[config.mk]
export PLATFORM = ihp-sg13g2
export DESIGN_NAME = pc_sequencer
export DESIGN_NICKNAME = d
export VERILOG_FILES = /design/src/rtl/pc_pkg.sv /design/src/rtl/pc_ras.sv /design/src/rtl/pc_sequencer.sv
export SDC_FILE = /design/constraint.sdc
export NUM_CORES = 1
export LEC_CHECK = 0
export BUFFER_PORTS_ARGS = -buffer_cell sg13g2_buf_4
export CAP_MARGIN = 20
export CORE_ASPECT_RATIO = 0.8
export CORE_MARGIN = 22
export CORE_UTILIZATION = 58
export DETAILED_ROUTE_END_ITERATION = 10
export PLACE_DENSITY = 0.87
export SYNTH_ARGS = -nofsm -noshare
export SYNTH_HDL_FRONTEND = slang
export SYNTH_SLANG_ARGS = --single-unit
[constraint.sdc]
create_clock -name clk -period 2 [get_ports clk]
set_input_delay 0.3 -clock clk [delete_from_list [all_inputs] [get_ports clk]]
set_output_delay 0.3 -clock clk [all_outputs]
set_load 0.01 [all_outputs]
[src/rtl/pc_pkg.sv]
// pc_pkg: types and helpers shared by the PC sequencer and its return-address stack.
//   sel_t        : next-PC source chosen each accepted cycle
//   ras_depth_ok : true when a stack depth is >= 2 and a power of two
package pc_pkg;

  typedef enum logic [2:0] {
    SEL_INC       = 3'd0,
    SEL_RET       = 3'd1,
    SEL_CALL      = 3'd2,
    SEL_BR        = 3'd3,
    SEL_RET_EMPTY = 3'd4
  } sel_t;

  // Power-of-two depth lets the top pointer wrap for free.
  function automatic bit ras_depth_ok(input int unsigned depth);
    return (depth >= 2) && ((depth & (depth - 1)) == 0);
  endfunction

endpackage

[src/rtl/pc_ras.sv]
// pc_ras: circular return-address stack. When full, a push overwrites the oldest entry.
// Ports:
//   clk, reset      : clock, async active-high reset
//   push, pop       : one-hot requests (the caller never asserts both)
//   push_data       : address written on push
//   top_c           : current top entry (read of registered storage)
//   full, empty     : registered occupancy flags
module pc_ras #(
  parameter int unsigned ADDR_W = 10,
  parameter int unsigned DEPTH  = 4
) (
  input  logic              clk,
  input  logic              reset,
  input  logic              push,
  input  logic              pop,
  input  logic [ADDR_W-1:0] push_data,
  output logic [ADDR_W-1:0] top_c,
  output logic              full,
  output logic              empty
);

  localparam int unsigned PTR_W = $clog2(DEPTH);
  localparam int unsigned CNT_W = PTR_W + 1;

  logic [ADDR_W-1:0] mem [DEPTH];
  logic [PTR_W-1:0]  tp;
  logic [PTR_W-1:0]  tp_inc;
  logic [CNT_W-1:0]  count;
  logic [CNT_W-1:0]  count_next;

  assign tp_inc = tp + PTR_W'(1);
  assign top_c  = mem[tp];

  // Count saturates at DEPTH on push (overwrite) and never goes below zero.
  always_comb begin
    count_next = count;
    if (push && (count != CNT_W'(DEPTH))) begin
      count_next = count + CNT_W'(1);
    end else if (pop && (count != CNT_W'(0))) begin
      count_next = count - CNT_W'(1);
    end
  end

  // Storage, pointer and registered flags.
  always_ff @(posedge clk or posedge reset) begin
    if (reset) begin
      for (int i = 0; i < int'(DEPTH); i++) begin
        mem[i] <= '0;
      end
      tp    <= '0;
      count <= '0;
      empty <= 1'b1;
      full  <= 1'b0;
    end else begin
      if (push) begin
        tp          <= tp_inc;
        mem[tp_inc] <= push_data;
      end else if (pop) begin
        tp <= tp - PTR_W'(1);
      end
      count <= count_next;
      empty <= (count_next == CNT_W'(0));
      full  <= (count_next == CNT_W'(DEPTH));
    end
  end

endmodule

[src/rtl/pc_sequencer.sv]
// pc_sequencer: program counter with branch, call/return (via pc_ras) and stall.
// Ports:
//   clk, reset                  : clock, async active-high reset
//   en                          : advance enable; low freezes everything except err_clr
//   branch, branch_addr         : jump request and target
//   call, call_addr             : subroutine call (pushes pc+INC) and target
//   ret                         : return to stack top
//   err_clr                     : clear sticky flags (a same-cycle set wins)
//   pc                          : registered program counter
//   ras_empty, ras_full         : registered stack occupancy
//   ras_overflow, ras_underflow : sticky stack error flags
module pc_sequencer import pc_pkg::*; #(
  parameter int unsigned ADDR_W    = 10,
  parameter int unsigned RESET_VEC = 0,
  parameter int unsigned INC       = 1,
  parameter int unsigned RAS_DEPTH = 4
) (
  input  logic              clk,
  input  logic              reset,
  input  logic              en,
  input  logic              branch,
  input  logic [ADDR_W-1:0] branch_addr,
  input  logic              call,
  input  logic [ADDR_W-1:0] call_addr,
  input  logic              ret,
  input  logic              err_clr,
  output logic [ADDR_W-1:0] pc,
  output logic              ras_empty,
  output logic              ras_full,
  output logic              ras_overflow,
  output logic              ras_underflow
);

  if (!ras_depth_ok(RAS_DEPTH)) begin : g_bad_depth
    $error("pc_sequencer: RAS_DEPTH must be >= 2 and a power of two");
  end

  sel_t              sel;
  logic [ADDR_W-1:0] pc_inc;
  logic [ADDR_W-1:0] ras_top;
  logic              push;
  logic              pop;
  logic              ovf_set;
  logic              unf_set;

  // Wrap-around of pc+INC is intentional and silent.
  assign pc_inc = pc + ADDR_W'(INC);

  // Fixed priority ret > call > branch > increment.
  always_comb begin
    sel = SEL_INC;
    if (ret) begin
      sel = ras_empty ? SEL_RET_EMPTY : SEL_RET;
    end else if (call) begin
      sel = SEL_CALL;
    end else if (branch) begin
      sel = SEL_BR;
    end
  end

  assign push    = en && (sel == SEL_CALL);
  assign pop     = en && (sel == SEL_RET);
  assign ovf_set = push && ras_full;
  assign unf_set = en && (sel == SEL_RET_EMPTY);

  pc_ras #(
    .ADDR_W (ADDR_W),
    .DEPTH  (RAS_DEPTH)
  ) u_ras (
    .clk       (clk),
    .reset     (reset),
    .push      (push),
    .pop       (pop),
    .push_data (pc_inc),
    .top_c     (ras_top),
    .full      (ras_full),
    .empty     (ras_empty)
  );

  // PC register.
  always_ff @(posedge clk or posedge reset) begin
    if (reset) begin
      pc <= ADDR_W'(RESET_VEC);
    end else if (en) begin
      case (sel)
        SEL_RET:  pc <= ras_top;
        SEL_CALL: pc <= call_addr;
        SEL_BR:   pc <= branch_addr;
        default:  pc <= pc_inc;
      endcase
    end
  end

  // Sticky error flags; err_clr acts regardless of en.
  always_ff @(posedge clk or posedge reset) begin
    if (reset) begin
      ras_overflow  <= 1'b0;
      ras_underflow <= 1'b0;
    end else begin
      if (ovf_set) begin
        ras_overflow <= 1'b1;
      end else if (err_clr) begin
        ras_overflow <= 1'b0;
      end
      if (unf_set) begin
        ras_underflow <= 1'b1;
      end else if (err_clr) begin
        ras_underflow <= 1'b0;
      end
    end
  end

endmodule

* Yosys cells after proc, flatten, opt, wreduce, memory -nomap -nowiden
Cells that the tools add are included.
Word-level totals: register bits after elaboration 59, bits of input ports 27, output and inout port bits 14, word-level logic and storage cells 57
Cells by class: add/sub/neg operators 5, order comparisons 3, eq/ne operators 6, multiplexer cells 18, bitwise operators 2, reduce and logical (&&, ||, !) cells 12
Operator list (count):
- bitwise mux 40 bit | 1
- 2-to-1 mux 10 bit | 3
- case mux 10 bit (3 select lines) | 1
- binary-select mux 10 bit (select 2 bit) | 1
- demux 10 bit (select 2 bit) | 1
- 2-to-1 mux 3 bit | 4
- adder 10 x 1 -> 10 bit (second input constant) | 1
- 2-to-1 mux 2 bit | 4
- logical AND 1 bit | 7
- equality test 3 x 2 -> 1 bit (second input constant) | 2
- equality test 3 bit (second input constant) | 2
- >= comparator 3 bit (second input constant) | 2
- inverter 2 -> 3 bit | 2
- nonzero test 2 bit | 3
- adder 3 x 1 -> 3 bit (second input constant) | 1
- equality test 3 x 1 -> 1 bit (second input constant) | 1
- logical NOT 3 bit | 1
- < comparator 3 x 1 -> 1 bit (second input constant) | 1
- 2-to-1 mux 1 bit | 3
- != test 3 bit (second input constant) | 1
- nonzero test 3 bit | 1
- subtractor 3 x 1 -> 3 bit (second input constant) | 1
- adder 2 x 1 -> 2 bit (second input constant) | 1
- subtractor 2 x 1 -> 2 bit (second input constant) | 1

* Logic depth before layout (Yosys ltp)
Gate-level depths: netlist of run 1.
depth after elaboration 9, depth in mapped cells 7, gate-level depth less buffers 5

* Modules after synthesis
A second synthesis of run 1 with hierarchy kept.
Unflattened totals: cell total of the unflattened synthesis 280, area, all modules 5776.7 um^2
Modules (own cells, without submodules):
- pc_ras | instances 1, cells each 141, area each 3915.4 um^2, seq. area each 2302.5 um^2
- pc_sequencer | instances 1, cells each 139, area each 1861.3 um^2, seq. area each 587.9 um^2

* Worst setup path before layout of run 1
No wires, ideal clock.
path type reg2reg, start register pc[0], end register u_ras.mem[29] in the netlist's numbering, setup time 0.128 ns, arrival 1.135 ns, required time 1.872 ns, path slack 0.737 ns, stages on the path, launching flop included 8, path buffers 2, period minus slack after synthesis 1.263 ns, cell sequence dfrbpq_1 > buf_16 > and4_2 > and4_1 > buf_2 > and3_2 > xnor2_1 > a21oi_1
On the way: cells in the longest elaborated chain, start to end 2
RTL lines:
- start: declaration | line pc_sequencer.sv:27 | output logic [ADDR_W-1:0] pc,
- start signal: assignment | line pc_sequencer.sv:83 | pc <= ADDR_W'(RESET_VEC);
- start signal: assignment | line pc_sequencer.sv:86 | SEL_RET: pc <= ras_top;
- start signal: assignment | line pc_sequencer.sv:87 | SEL_CALL: pc <= call_addr;
- adder 10 x 1 -> 10 bit | line pc_sequencer.sv:47 | assign pc_inc = pc + ADDR_W'(INC);
- bitwise mux 40 bit | line pc_ras.sv:57 | mem[tp_inc] <= push_data;
- end signal: indexed assignment | line pc_ras.sv:57
- end: declaration | line pc_ras.sv:25 | logic [ADDR_W-1:0] mem [DEPTH];
No other way between the ends. A chain may end at the register's enable or synchronous reset.

* Worst setup path in the final report of run 1
start register pc[1], end register u_ras.mem[39] in the netlist's numbering
Same word-level chain as after synthesis.

==> results.md, run 1 <==
- Initial drt markers: 152
- Die Y: 132 microns
- Synth top area share: 52.0%
- Layout Nets: 414
- Most common flop cell mapped by yosys: dfrbpq_1
- Leak pwr: 209 nW
- Post-Syn Area per Cell: 17.5 sq um
- DR pass1 iterations: 4
- Slew Limit Fails: 0
- Mapped Nets: 345
- Gate count of the mapped netlist: 318
- Simple-Gate Fraction of Synth Area: 16.3%
- Share of post-route cells with drive strength above 1: 16.2%
- Critical path data required time: 2.20 ns
- Root buffer cell: buf_4
- Largest net degree at the start of global routing: 17
- Crit path largest cell delay: 0.27 ns
- CTS Hold Buffers Added: 0
- Core area: 9060 sq um
- H-tree Lvls: 4
- Crit path cell chain: and4_2 > and4_1 > and3_2 > xnor2_1 > a21oi_1
- Sink Count: 59
- Xor/xnor share of the synthesized area: 3.14%
- Critical setup path kind: flop to flop
- PnR worst setup slack: 0.483 ns
- Yosys top cell by area: dfrbpq_1
- N_taps: 0
- Violated checks: fanout limit
- CP max FO: 7
- Most common cell after layout, fill and taps aside: dfrbpq_1
- Ys Warns: 1
- Initial core utilization: 61.3%
- GRT overflow: 0
- Least-Margin Pin Slew: 0.459 ns
- RSZ-0062 raised after global routing: false
- Post-route cell area: 6570 sq um
- Critical path data arrival time: 1.72 ns
- Pwr/cell area: 734 nW/um^2
- Tcrit/Tclk final: 75.9%
- Fillers: 390
- Hold Violations, Final: 0
- Synth Register Bits: 59
- Most frequent cells in the layout: dfrbpq_1, nor2_1, a21oi_1
- GP Congestion: 0.555
- Initial antenna violation count: 0
- Synth cell types: 31
- Max clock buf depth: 2
- Layout area overhead: 18.2%
- Crit start category: flop
- Sequential element share of the synthesized area: 52.0%
- Largest family of logic cells by synthesized area: simple AND/OR/NAND/NOR gates
- Worst Path Buf+Inv: 0
- Cts bufs inserted: 17
- Clock slew at reported path FFs: 0.03 ns
- Area of the multi-input gates: 2340 sq um
- Status: finished, violations left
- Slew margin rel.: 81.7%
- Max-fanout violation count: 1
- Compound-Gate Fraction of Synth Area: 14.9%
- Vias in the first global route: 2665
- GRT Total Usage: 7.80%
- Vias: 2592
- Post-detailed-route wirelength per cell: 28.6 microns
- CTS tree: done
- DRC: 0
- Crit. End Element: flop
- VDD IR-drop max: 3.69 mV
- Row cnt: 22
- Slowest-stage cell, CP: dfrbpq_1
- Resized cells post-CTS: 0
- Period minus WS final: 1.52 ns
- Finished Core Util: 72.5%
- Final setup vio count: 0
- Proportion of synthesized area in mux cells: 7.84%
- Full die area: 20200 sq um
- Number of port buffers: 40
- Ports: 41
- Die Span X: 153 microns
- Delay-heaviest family, CP: simple AND/OR/NAND/NOR gates
- Total detailed-routing wirelength: 11200 microns
- Clk_skew: 0.00427 ns
- Post-CTS Setup Bufs: 0
- Synth top area cells: dfrbpq_1, a21oi_1, nor2_1
- Max Cap Viol: 0
- Dpl cell area: 6150 sq um
- Total negative slack: 0 ns
- Routed vias/inst: 6.65
- Worst-skew pair later-pin latency: 0.33 ns
- Fmax: 0.659 GHz
- First-pass GRT wire length: 17500 microns
- Synthesized area: 5560 sq um
- Detail Placement HPWL: 8730 microns
- # diodes: 0
- Hold Path Class: primary input to flop
- Antenna Violating Nets Remaining: 0
- Place WS: 0.447 ns
- Reg area: 2890 sq um
-- final timing paths --
path / startpoint / end / slack (ns) / depth (start not counted)
worst min-delay path: err_clr / ras_overflow / 0.11 / 2
max in group asynchronous: reset / u_ras.mem[30] / 1.15 / 4
worst max register to register: pc[1] / u_ras.mem[39] / 0.48 / 5
worst min register to register: u_ras.full / ras_overflow / 0.30 / 2
min in group asynchronous: reset / u_ras.empty / 0.32 / 2
worst max-delay path: pc[1] / u_ras.mem[39] / 0.48 / 5
-- per-layer routing --
metal | vias up | wire length (microns) | track usage, % | part of all wire [%]
Metal5 | - | 0 | 0 | 0
Metal4 | 0 | 345 | 0.0454 | 3.1
Metal3 | 67 | 5300 | 12.7 | 47
Metal2 | 1227 | 5520 | 19.1 | 49
Metal1 | 1298 | - | - | -
-- Yosys cell counts (all sizes together), types with 4 or more instances --
cell type and n:
mux4 10, nand3 6, o21ai 23, a21oi 43, nor2 53, a22oi 11
xnor2 10, nor2b 5, and2 4, nor3 7, inv 20, nand2 19
buf 21, dfrbpq 59, a221oi 5
-- where the power goes --
part	internal [mW]	switching, mW
clock network	0.609	0.348
logic	0.634	0.618
registers	2.33	0.281
-- state kept, by name, summed over array words and instances, names as in the netlist --
signal / flops
ras_underflow: 1
u_ras.mem: 40
u_ras.empty: 1
u_ras.tp: 2
pc: 10
u_ras.full: 1
ras_overflow: 1
u_ras.count: 3
-- layout make-up --
class,count,area share (%)
sequential,59,44.0
multi-input combinational,218,35.7
timing repair buffer,71,12.3
clock buffer,17,5.97
inverter,20,1.66
clock inverter,5,0.414
-- cell families (layout without fill, tap and decap cells) --
kind of cell,Yosys count,count (layout)
mux,13,13
compound gates,85,85
simple gates,108,108
xor+xnor,12,12
flops,59,59
buf+inv,41,113
-- worst reg2reg max path, stage delays in order, from the launching register on --
cell      delay, ns
dfrbpq_1       0.27
and4_2         0.26
and4_1         0.27
and3_2         0.20
xnor2_1        0.25
a21oi_1        0.13
-- per-stage QoR --
| step | hold slack, ns | std cells | power (mW) |
|---|---|---|---|
| 2_1_floorplan | 0.281 | 318 | 3.42 |
| 3_3_place_gp | 0.290 | 368 | 3.78 |
| 3_5_place_dp | 0.288 | 368 | 3.86 |
| 4_1_cts | 0.108 | 390 | 4.82 |
| 5_1_grt | 0.108 | 390 | 5.03 |
| 6_report | 0.115 | 390 | 4.82 |
Note: power is estimated with default switching activity, not from simulation.
==> run 2, diff against run 1 <==
Settings changed: CORE_UTILIZATION 58 to 52, PLACE_DENSITY 0.87 to 0.82.
Clock period 2 ns to 1.25 ns, I/O delays scaled along.
==> run 2 against run 1 <==
  * Clock power rose by 72%
  * Sequential share of layout area fell by 2.1 points
  * Power rose by 65%
  * Combinational power rose by 73%
  * Global-route usage fell by 0.26 points
  * Setup slack got worse by 0.43 ns
  * Non-clock buffer count rose by 25
  * The flow still finishes with violations (fanout limit)
==> results.md, run 2 (synthesized netlist as in run 1, its figures left out) <==
- Cts bufs inserted: 17 (unchanged)
- Vias in the first global route: 2764 (+3.7%)
- Max FFs per register: 40 (unchanged)
- Critical path data arrival time: 1.39 ns (-0.33 ns)
- Fmax: 0.834 GHz (+27%)
- Layout area overhead: 24.3%
- Leak pwr: 274 nW (+32%)
- Crit start category: flop
- Detail Placement HPWL: 8730 microns (about the same)
- Row cnt: 24 (+9.1%)
- Pwr/cell area: 1150 nW/um^2 (+57%)
- Most common cell after layout, fill and taps aside: dfrbpq_1
- Final setup vio count: 0 (unchanged)
- Full die area: 21800 sq um (+7.9%)
- Critical path data required time: 1.44 ns (-0.76 ns)
- Sw Ratio: 25.6% (-0.25 points)
- Top reg by flops: u_ras.mem
- Total detailed-routing wirelength: 11600 microns (+3.7%)
- Vias: 2706 (+4.4%)
- Clock power share: 20.8% (+1.0 points)
- Initial antenna violation count: 0 (unchanged)
- GRT Total Usage: 7.54% (-0.26 points)
- FF-to-FF setup slack: 0.05 ns (-0.43 ns)
- Place WS: 0.0683 ns (-0.379 ns)
- Post-detailed-route wirelength per cell: 27.2 microns (-4.9%)
- Status: finished, violations left
- Slew Limit Fails: 0 (unchanged)
- N_taps: 0 (unchanged)
- Clk_skew: 0.00956 ns (+0.00530 ns)
- First-pass GRT wire length: 18200 microns (+3.7%)
- FF-to-FF Start: pc[0]
- DRC: 0 (unchanged)
- Max-fanout violation count: 1 (unchanged)
- Top Registers: u_ras.mem (40), pc (10), u_ras.count (3)
- CTS tree: done
- Core area: 10500 sq um (+15%)
- GP Congestion: 0.500 (-9.9%)
- Max clock buf depth: 2 (unchanged)
- Initial core utilization: 53.2% (-8.2 points)
- Share of post-route cells with drive strength above 1: 17.9% (+1.7 points)
- Fillers: 493 (+26%)
- Seq pwr share: 52.0% (-2.2 points)
- Worst hold stages: 3 (+1)
- Internal power: 5.90 mW (+65%)
- Root buffer cell: buf_4
- Number of port buffers: 40 (unchanged)
- Violated checks: fanout limit
- Die Span X: 160 microns (+4.0%)
- Routed vias/inst: 6.37 (-4.2%)
- Worst R2R Path Depth: 5 (unchanged)
- Initial drt markers: 160 (+5.3%)
- Hold WS: 0.0862 ns (-0.0284 ns)
- Slew margin rel.: 87.8% (+6.1 points)
- Crit. End Element: flop
- PnR worst setup slack: 0.0510 ns (-0.432 ns)
- VDD IR-drop max: 17.1 mV (+360%)
- CP max FO: 5 (-2)
- Sink Count: 59 (unchanged)
- Critical setup path kind: flop to flop
- P_sw: 2.03 mW (+63%)
- Least-Margin Pin Slew: 0.307 ns (-0.152 ns)
- Comb power frac: 27.2% (+1.2 points)
- Hold Path Class: primary input to flop
- Largest net degree at the start of global routing: 17 (unchanged)
- Ports: 41 (unchanged)
- Die Y: 136 microns (+3.7%)
- Hold Path Origin: en
- Worst-skew pair later-pin latency: 0.33 ns (about the same)
- Tcrit/Tclk final: 95.9% (+20 points)
- Layout Nets: 439 (+6.0%)
- Hold Violations, Final: 0 (unchanged)
- # diodes: 0 (unchanged)
- Worst Hold Path EP: u_ras.tp[1]
- GRT overflow: 0 (unchanged)
- Period minus WS final: 1.20 ns (-0.318 ns)
- R2r endpoint: u_ras.mem[39]
- Max Cap Viol: 0 (unchanged)
- Most frequent cells in the layout: dfrbpq_1, nor2_1, buf_1
- Antenna Violating Nets Remaining: 0 (unchanged)
- Clock slew at reported path FFs: 0.03 ns (about the same)
- DR pass1 iterations: 4 (unchanged)
- H-tree Lvls: 4 (unchanged)
==> run 2: changes by cell type in the layout (fill, tap and decap cells not counted), sizes merged <==
cell	previous run	this run
buf	88	122
dlygate4sd3	0	1
==> run 2: power by group through the flow <==
stage | registers [mW] | logic, mW | clock network, mW
detailed placement | 4.15 | 2.08 | 0
CTS | 4.12 | 2.12 | 1.68
global placement | 4.11 | 2.01 | 0
global route | 4.18 | 2.34 | 1.76
finish | 4.13 | 2.16 | 1.65
floorplan | 4.04 | 1.42 | 0
==> run 2: per-stage QoR <==
step / instance area (sq um) / utilization [%] / TNS [ns] / cells / power, mW
2_1_floorplan: 5560 / - / 0 / 318 / 5.47
3_3_place_gp: 6330 / 60.6 / 0 / 384 / 6.12
3_5_place_dp: 6330 / 60.6 / 0 / 384 / 6.23
4_1_cts: 6840 / 65.5 / 0 / 417 / 7.92
5_1_grt: 6900 / 66.1 / -0.00509 / 425 / 8.29
6_report: 6900 / 66.1 / 0 / 425 / 7.94
==> run 2: layer usage <==
metal	track usage [%]	vias to the layer above	wire length [microns]
Metal5	0	-	18
Metal4	0.176	2	487
Metal3	11.5	82	5090
Metal2	19.7	1264	5980
Metal1	-	1358	-
==> run 2: worst max-delay path by stage <==
stage | end | start | slack (ns)
after floorplan | u_ras.mem[29] | pc[0] | 0.03
after global placement | u_ras.mem[39] | pc[3] | 0.09
after detailed placement | u_ras.mem[17] | pc[3] | 0.07
after CTS | u_ras.mem[8] | pc[3] | 0.006
after global routing | u_ras.mem[39] | pc[3] | -0.005
final | u_ras.mem[39] | pc[0] | 0.05
==> run 2: critical path, cell delays in order (launching register included) <==
cell and delay (ns):
dfrbpq_2 0.19, and4_2 0.21, and4_1 0.17, and3_2 0.17
xnor2_1 0.19, a21oi_1 0.12
==> run 2: area by class of cell <==
class                   instances  area (sq um)  share of cell area, %
clock buffers                  27           464                   6.73
clock inverters                 5          27.2                  0.394
inverters                      20           111                   1.60
multi-input cells             218          2340                   33.9
flip-flops and latches         59          2890                   41.9
repair buffers                 96          1070                   15.5
==> run 2: what timing repair did <==
| action | CTS | global route |
|---|---|---|
| hold buffers | 1 | 0 |
| setup buffers | 0 | 8 |
| endpoints found under the hold margin | 1 | 0 |
| resized for setup | 0 | 0 |
| endpoints found under the setup margin | 0 | 13 |
